[config.mk]
export PLATFORM = asap7
export DESIGN_NAME = dpram_access_ctrl
export DESIGN_NICKNAME = d
export VERILOG_FILES = /design/src/rtl/dpram_access_ctrl.sv
export SDC_FILE = /design/constraint.sdc
export NUM_CORES = 1
export LEC_CHECK = 0
export BUFFER_PORTS_ARGS = -buffer_cell BUFx2_ASAP7_75t_R
export CORE_MARGIN = 1.2
export CORE_UTILIZATION = 35
export CORNER = WC
export DETAILED_ROUTE_END_ITERATION = 8
export PLACE_DENSITY = 0.67
export SLEW_MARGIN = 20
export SYNTH_ARGS = -nofsm -noshare
export SYNTH_HDL_FRONTEND = slang
export SYNTH_SLANG_ARGS = --single-unit
[constraint.sdc]
# times in ps, capacitances in fF
create_clock -name clk -period 900 [get_ports clk]
set_input_delay 90 -clock clk [delete_from_list [all_inputs] [get_ports clk]]
set_output_delay 90 -clock clk [all_outputs]
set_load 0.5 [all_outputs]
[src/rtl/dpram_access_ctrl.sv]
// Dual-client valid/ready initiator for an async dual-port RAM.
// Optional COLLISION_CNT_EN adds a saturating write-collision counter.
module dpram_access_ctrl #(
  parameter int ADDR_W = 3,
  parameter int DATA_W = 16
) (
  input  logic              clk,
  input  logic              rst,
  input  logic              a_req_valid,
  output logic              a_req_ready,
  input  logic              a_req_we,
  input  logic [ADDR_W-1:0] a_req_addr,
  input  logic [DATA_W-1:0] a_req_wdata,
  output logic              a_rsp_valid,
  output logic [DATA_W-1:0] a_rsp_data,
  input  logic              b_req_valid,
  output logic              b_req_ready,
  input  logic              b_req_we,
  input  logic [ADDR_W-1:0] b_req_addr,
  input  logic [DATA_W-1:0] b_req_wdata,
  output logic              b_rsp_valid,
  output logic [DATA_W-1:0] b_rsp_data,
  output logic              ram_we_a,
  output logic [ADDR_W-1:0] ram_addr_a,
  output logic [DATA_W-1:0] ram_din_a,
  input  logic [DATA_W-1:0] ram_dout_a,
  output logic              ram_we_b,
  output logic [ADDR_W-1:0] ram_addr_b,
  output logic [DATA_W-1:0] ram_din_b,
  input  logic [DATA_W-1:0] ram_dout_b
`ifdef COLLISION_CNT_EN
  ,
  output logic [15:0]       coll_cnt
`endif
);

  typedef enum logic {
    PRIO_A = 1'b0,
    PRIO_B = 1'b1
  } prio_t;

  prio_t prio_q;
  prio_t prio_d;

  logic conflict;
  logic a_acc;
  logic b_acc;
  logic rd_pend_a;
  logic rd_pend_b;
  logic [DATA_W-1:0] rd_data_a;
  logic [DATA_W-1:0] rd_data_b;

  assign conflict = a_req_valid && b_req_valid &&
                    a_req_we && b_req_we &&
                    (a_req_addr == b_req_addr);

  assign a_req_ready = !conflict || (prio_q == PRIO_A);
  assign b_req_ready = !conflict || (prio_q == PRIO_B);

  assign a_acc = a_req_valid && a_req_ready;
  assign b_acc = b_req_valid && b_req_ready;

  always_ff @(posedge clk or posedge rst) begin
    if (rst) prio_q <= PRIO_A;
    else     prio_q <= prio_d;
  end

  // Rotate the grant after every collision so neither client starves.
  always_comb begin
    prio_d = prio_q;
    if (conflict) begin
      case (prio_q)
        PRIO_A:  prio_d = PRIO_B;
        PRIO_B:  prio_d = PRIO_A;
        default: prio_d = PRIO_A;
      endcase
    end
  end

  always_ff @(posedge clk or posedge rst) begin
    if (rst) begin
      ram_we_a   <= 1'b0;
      ram_addr_a <= '0;
      ram_din_a  <= '0;
      rd_pend_a  <= 1'b0;
    end else begin
      ram_we_a  <= a_acc && a_req_we;
      rd_pend_a <= a_acc && !a_req_we;
      if (a_acc) begin
        ram_addr_a <= a_req_addr;
        ram_din_a  <= a_req_wdata;
      end
    end
  end

  always_ff @(posedge clk or posedge rst) begin
    if (rst) begin
      ram_we_b   <= 1'b0;
      ram_addr_b <= '0;
      ram_din_b  <= '0;
      rd_pend_b  <= 1'b0;
    end else begin
      ram_we_b  <= b_acc && b_req_we;
      rd_pend_b <= b_acc && !b_req_we;
      if (b_acc) begin
        ram_addr_b <= b_req_addr;
        ram_din_b  <= b_req_wdata;
      end
    end
  end

  // Write-first: a read racing the other port's write returns the new data.
  always_comb begin
    rd_data_a = ram_dout_a;
    rd_data_b = ram_dout_b;
    if (ram_we_b && (ram_addr_b == ram_addr_a))
      rd_data_a = ram_din_b;
    if (ram_we_a && (ram_addr_a == ram_addr_b))
      rd_data_b = ram_din_a;
  end

  always_ff @(posedge clk or posedge rst) begin
    if (rst) begin
      a_rsp_valid <= 1'b0;
      a_rsp_data  <= '0;
      b_rsp_valid <= 1'b0;
      b_rsp_data  <= '0;
    end else begin
      a_rsp_valid <= rd_pend_a;
      b_rsp_valid <= rd_pend_b;
      if (rd_pend_a) a_rsp_data <= rd_data_a;
      if (rd_pend_b) b_rsp_data <= rd_data_b;
    end
  end

`ifdef COLLISION_CNT_EN
  always_ff @(posedge clk or posedge rst) begin
    if (rst)
      coll_cnt <= '0;
    else if (conflict && (coll_cnt != 16'hFFFF))
      coll_cnt <= coll_cnt + 16'd1;
  end
`endif

endmodule

==> results of run 1 <==
[sequential cells by signal, indices dropped and copies added, names as in the netlist, 3 cells and up]
signal / flops
b_rsp_data: 16
ram_din_b: 16
ram_addr_a: 3
ram_din_a: 16
a_rsp_data: 16
ram_addr_b: 3
[final cells by class]
type / count / share of cell area
Sequential cell: 77 / 0.376
Multi-Input combinational cell: 197 / 0.317
Timing Repair Buffer: 159 / 0.149
Inverter: 98 / 0.0558
Tie cell: 77 / 0.0434
Tap cell: 96 / 0.0361
Clock buffer: 13 / 0.0220
[synth_stat cells]
| master | number | area (sq um) |
|---|---|---|
| INVx1 | 98 | 4.29 |
| DFFASRHQNx1 | 77 | 29.2 |
| OA21x2 | 51 | 5.21 |
| NAND2x1 | 34 | 2.97 |
| AOI22x1 | 32 | 4.67 |
| BUFx2 | 27 | 1.97 |
| AOI21x1 | 20 | 2.33 |
| OA211x2 | 20 | 2.33 |
| AO211x2 | 19 | 4.43 |
| XOR2x2 | 6 | 0.962 |
| XNOR2x2 | 4 | 0.642 |
| NOR2x1 | 3 | 0.262 |
| AND2x2 | 2 | 0.175 |
| OR4x1 | 2 | 0.204 |
| AND5x1 | 1 | 0.117 |
| BUFx6f | 1 | 0.146 |
| OAI21x1 | 1 | 0.117 |
| OR3x1 | 1 | 0.0875 |
| OR5x1 | 1 | 0.117 |
| TIEHIx1 | 1 | 0.0437 |
[power by group]
group / total (mW) / internal [mW] / switching, mW / leakage (nW)
Sequential: 0.0867 / 0.0792 / 0.00727 / 201
Clock: 0.0531 / 0.0279 / 0.0252 / 30.9
Combinational: 0.0517 / 0.0251 / 0.0262 / 421
[final timing paths]
path                                     start        endpoint  slack (ps)  cells past startpoint
worst max-delay path               b_req_valid     b_req_ready         344                      6
worst min-delay path                  b_req_we       rd_pend_b          16                      2
worst max register to register          prio_q   ram_addr_b[0]         396                      4
worst min register to register  b_rsp_data[11]  b_rsp_data[11]          82                      1
max in group asynchronous                  rst  b_rsp_data[13]         647                      3
min in group asynchronous                  rst  b_rsp_data[11]          37                      2
[cell families after synthesis]
family	share of synthesized area
flops	0.484
xor+xnor	0.0266
simple gates	0.0653
buf+inv	0.106
compound gates	0.317
other cells	0.000726
[placed cells by master (no fill, tap or decap)]
cell type      n
INVx3          1
AOI22x1       32
NOR2x1         3
AND5x1         1
OA211x2       20
NAND2x1       34
AOI21x1       20
AND2x2         2
BUFx2        159
BUFx8          1
OR5x1          1
OR4x1          2
INVx1         96
TIEHIx1       77
AO211x2       19
OA21x2        51
DFFASRHQNx1   77
XOR2x2         6
OAI21x1        1
BUFx10         3
OR3x1          1
XNOR2x2        4
BUFx4          9
INVx2          1
[worst max-delay path: stages]
cell and delay, ps:
BUFx2 25, INVx2 72, OR5x1 151, NOR2x1 62, NAND2x1 27, BUFx2 34
[stage by stage]
stage,cell area [sq um],std cells,power [mW],setup slack [ps],hold slack [ps]
final,77.6,717,0.191,344,15.9
after global routing,77.6,717,0.199,325,8.98
after CTS,77.6,717,0.193,339,12.6
after detailed placement,75.9,704,0.141,326,84.2
after global placement,75.9,704,0.140,340,83.1
after floorplan,63.6,477,0.122,456,80.5
[per-layer routing]
layer,vias to the layer above,track usage
M3,258,0.148
M6,0,0
M1,1660,-
M2,2326,0.147
M7,-,0
M5,0,0.0325
M4,110,0.0204
==> metrics, run 1 <==
Chip Height 15.5 um; final hold violation count 0; Hold Path Class in2reg; CTS max path bufs 2; area of the multi-input gates 24.6 sq um; via-per-instance ratio 6.07; M3 Wirelength 710 um; Die W 15.5 um; via count 4354; Min Clock Period, post-route 556 ps; outcome finished clean; f_max 1800 MHz; Final ANT Viol Nets 0; total grt overflow 0; final setup fails 0; initial core utilization 0.356; M2 wire length 505 um; DRC viols 0; first-pass GRT wire length 2200 um; data arrival time of the worst path 466 ps; synthesized area 60.3 sq um; Core Rows 48; Crit. End Element output port; Worst VDD drop 0.920 mV; largest net degree at the start of global routing 45; DP Wirelength 1090 um; Synth Register Bits 77; Core ar. 169 sq um; die footprint 241 sq um; Fillers 898; setup_tns 0 ps; Area growth syn-to-layout 28.8%; number of max-cap violations 0; mean area per synthesized cell 0.150 sq um; RSZ-0062 raised after global routing no; pwr/cell area 2470 mW/mm^2; number of CTS-inserted buffers 9; PortBufs 151; share of cells above drive strength 1 0.444; worst-path fanout max 23; all-layer global routing usage 0.0713; root buf cell BUFx4; GP Congestion 0.569; Top Metal Used M5; vias in the first global route 4294; Finished Core Util 0.458; max-slew violations 0; sequential area share after synthesis 0.484; Slew HR 0.274; critical path data required time 810 ps; 1st-iter DRT viols 125; post-synthesis cell type count 20; hold_buf cts 0; Gate Count Post-Synth 401; leak pwr 654 nW; Ys Warns 1; Tcrit/Tclk final 0.618; H-Tree Level Count 3; Inserted Diodes 0; CTS resizes 0; Fin Clk Skew 6.30 ps; Total Wirelength 1400 um; CTS sink count 77; critical path type in2out; DRT Pass-1 Iters 4; CTS tree done; buffer count from post-CTS setup fixing 0; # IOs 152; Startpoint Class input port; Wirelength per Cell 1.96 um; Clock Pin Slew Worst Setup and Hold Paths 33 ps; Seq. cell area 29.2 sq um; nets 695; Worst-Skew Late Latency 91 ps; Least-Margin Pin Slew 232 ps; M4 routed WL 99 um
(Power assumes the default switching activity.)
==> inputs of run 2 (changes only) <==
- ABC_AREA: default -> 1
- PLACE_DENSITY: 0.67 -> 0.69
- clock period: 900 -> 470 ps (I/O delays scaled with it)
==> run 2 against run 1 <==
Net effect:
- largest cell class is now multi-input combinational cells
- cell count is 21% higher
- count of clock-buffer cells in the layout up 2
- sequential power increased by 79%
==> metrics, run 2 <==
f_max 2210 MHz; Gate Count Post-Synth 461 (+15%); share of cells above drive strength 1 0.434 (-0.0109); Total Wirelength 1590 um (+13%); Ys Warns 1 (unchanged); Least-Margin Pin Slew 198 ps (-33.8 ps); Area growth syn-to-layout 33.8%; M3 Wirelength 820 um (+15%); Cell Chain, Critical Path INVx1 > NOR3x1 > BUFx3 > INVx1 > BUFx2; Min-Delay Startpoint b_req_wdata[8]; Clock Pin Slew Worst Setup and Hold Paths 36 ps (+3 ps); Worst path most repeated cell INVx1; Crit. End Element output port; M4 routed WL 111 um (+12%); CTS tree done; Chip Height 16.3 um (+5.1%); critical path data required time 423 ps (-387 ps); setup_tns 0 ps (unchanged); 1st-iter DRT viols 59 (-53%); Inserted Diodes 0 (unchanged); via count 5014 (+15%); most frequent cells in the layout 238 x BUFx2, 83 x INVx1, 77 x DFFASRHQNx1, 77 x TIEHIx1, 66 x AOI21x1; # IOs 152 (unchanged); pwr/cell area 4190 mW/mm^2 (+70%); Startpoint Class flip-flop; Hold Path Class in2reg; initial core utilization 0.363 (+0.00756); M2 wire length 538 um (+6.5%); largest family of logic cells by synthesized area simple AND/OR/NAND/NOR gates; DP Wirelength 1180 um (+8.2%); worst hold stages 4 (+2); Levels on crit path 5 (-1); Synth async-reset ratio 1.00 (unchanged); Slew HR 0.380 (+0.106); critical path type reg2out; outcome finished clean; final setup fails 0 (unchanged); via-per-instance ratio 5.78 (-4.9%); reg2reg setup slack 86 ps (-310 ps); die footprint 266 sq um (+11%); CTS max path bufs 2 (unchanged); number of max-cap violations 0 (unchanged); Top Metal Used M5; mean area per synthesized cell 0.147 sq um (-2.1%); xor/xnor cell area share of the yosys netlist 0.00989 (-0.0167); leak pwr 775 nW (+19%); Core Rows 50 (+4.2%); Fillers 964 (+7.3%); adder-cell share of the synthesized area 0 (unchanged); Worst Path Buf+Inv 4 (+1); total grt overflow 0 (unchanged); Primary FF master, synth DFFASRHQNx1; synthesized area 67.8 sq um (+13%); Reg-to-Reg Start ram_addr_a[0]; leading area contributor after synthesis DFFASRHQNx1; top-count cell post-synth INVx1; number of CTS-inserted buffers 9 (unchanged); data arrival time of the worst path 406 ps (-60 ps); vias in the first global route 5196 (+21%); final hold violation count 0 (unchanged); max incr delay on CP 107 ps (-44 ps); Wirelength per Cell 1.84 um (-6.3%); CP top delay family buffers and inverters; Worst Setup SP prio_q; Worst Hold End ram_din_b[8]; Core ar. 187 sq um (+10%); Reg2Reg Depth 5 (+1); top cell type's share of synthesized area 0.430 (-0.0539); Tcrit/Tclk final 0.964; WHS 5.39 ps (-10.5 ps); worst-path fanout max 20 (-13%); Fin Clk Skew 6.01 ps (-0.290 ps); nets 840 (+21%); sequential area share after synthesis 0.430 (-0.0539); root buf cell BUFx4; max-slew violations 0 (unchanged); post-synthesis cell type count 23 (+15%); GP Congestion 0.548 (-3.7%); Worst VDD drop 1.16 mV (+26%); DRC viols 0 (unchanged); CTS sink count 77 (unchanged); largest net degree at the start of global routing 45 (unchanged); Synth top cells by count 86 x INVx1, 77 x DFFASRHQNx1, 66 x AOI21x1, 51 x NAND2x1, 38 x OAI21x1; H-Tree Level Count 3 (unchanged); Simple-Gate Fraction of Synth Area 0.270 (+0.204); Min Clock Period, post-route 453 ps; Area contributors post-synth DFFASRHQNx1 43%, AOI21x1 11%, NAND3x1 7.6%; Worst-Skew Late Latency 92 ps (about the same); first-pass GRT wire length 2540 um (+16%); CTS resizes 0 (unchanged); all-layer global routing usage 0.0750 (+0.00377); compound-gate portion of the synthesized area 0.185 (-0.131); Synth Register Bits 77 (unchanged); PortBufs 151 (unchanged); Final ANT Viol Nets 0 (unchanged); R2R Path End b_rsp_data[9]; DRT Pass-1 Iters 4 (unchanged); Die W 16.3 um (+5.1%); CP max stage cell DFFASRHQNx1; leading cell type in the layout, fill and taps excluded BUFx2
[run 2: cell count changes after synthesis, moves of 29 or more]
| cell | change |
|---|---|
| OA21x2 | -51 |
| OAI21x1 | +37 |
| AOI21x1 | +46 |
| NAND3x1 | +32 |
| AND2x2 | +33 |
| NAND2x2 | +29 |
| AOI22x1 | -29 |
[run 2: worst max path at each step]
stage	slack, ps	end
2_1_floorplan	69	a_rsp_data[0]
3_3_place_gp	97	ram_din_a[9]
3_5_place_dp	91	ram_din_a[1]
4_1_cts	2	b_req_ready
5_1_grt	-4	b_req_ready
6_report	17	b_req_ready
[run 2: routing by layer]
layer,GRT usage,up-vias
M1,-,1941
M2,0.149,2660
M3,0.159,293
M4,0.0191,120
M5,0.0385,0
M6,0,0
M7,0,-
[run 2: cell type report]
type | instances | area [sq um] | area share
clock buffers | 15 | 1.72 | 0.0190
inverters | 88 | 3.94 | 0.0434
multi-input cells | 267 | 31.5 | 0.347
flip-flops and latches | 77 | 29.2 | 0.322
well taps | 100 | 2.92 | 0.0321
tie cells | 77 | 3.37 | 0.0371
repair buffers | 244 | 18.1 | 0.199
[run 2: logic make-up after synthesis]
| logic type | Yosys count |
|---|---|
| and+or+nand+nor | 156 |
| buffers and inverters | 116 |
| AOI/OAI and AO/OA | 107 |
| DFF | 77 |
| xor gates and xnor gates | 4 |
| other | 1 |
[run 2: worst register-to-register path: cells and delay by family, from the launching register on]
kind / cells / stage delay (ps)
AO/OA/AOI/OAI: 1 / 22
XOR/XNOR: 1 / 67
buffers and inverters: 1 / 71
flip-flops: 1 / 102
AND/OR/NAND/NOR: 2 / 95
[run 2: where the power goes]
| group | total, mW | internal (mW) | switching [mW] | leakage [nW] |
|---|---|---|---|---|
| Combinational | 0.125 | 0.0554 | 0.0686 | 555 |
| Sequential | 0.155 | 0.146 | 0.00865 | 191 |
| Clock | 0.101 | 0.0512 | 0.0497 | 29.5 |
| Total | 0.380 | 0.253 | 0.127 | 775 |
[run 2: repair_timing]
item / in CTS / in global routing
hold buffers: 75 / 4
setup endpoints to repair: 0 / 1
setup buffers: 0 / 2
hold endpoints to repair: 107 / 4
[run 2: through the flow]
step	utilization	cell area, sq um	setup WS [ps]	power (mW)	std cells
after floorplan	-	71.1	68.6	0.239	537
after global placement	0.445	83.1	96.7	0.271	772
after detailed placement	0.445	83.1	91.0	0.273	772
after CTS	0.484	90.3	2.02	0.381	862
after global routing	0.486	90.7	-4.00	0.396	868
final	0.486	90.7	16.8	0.380	868
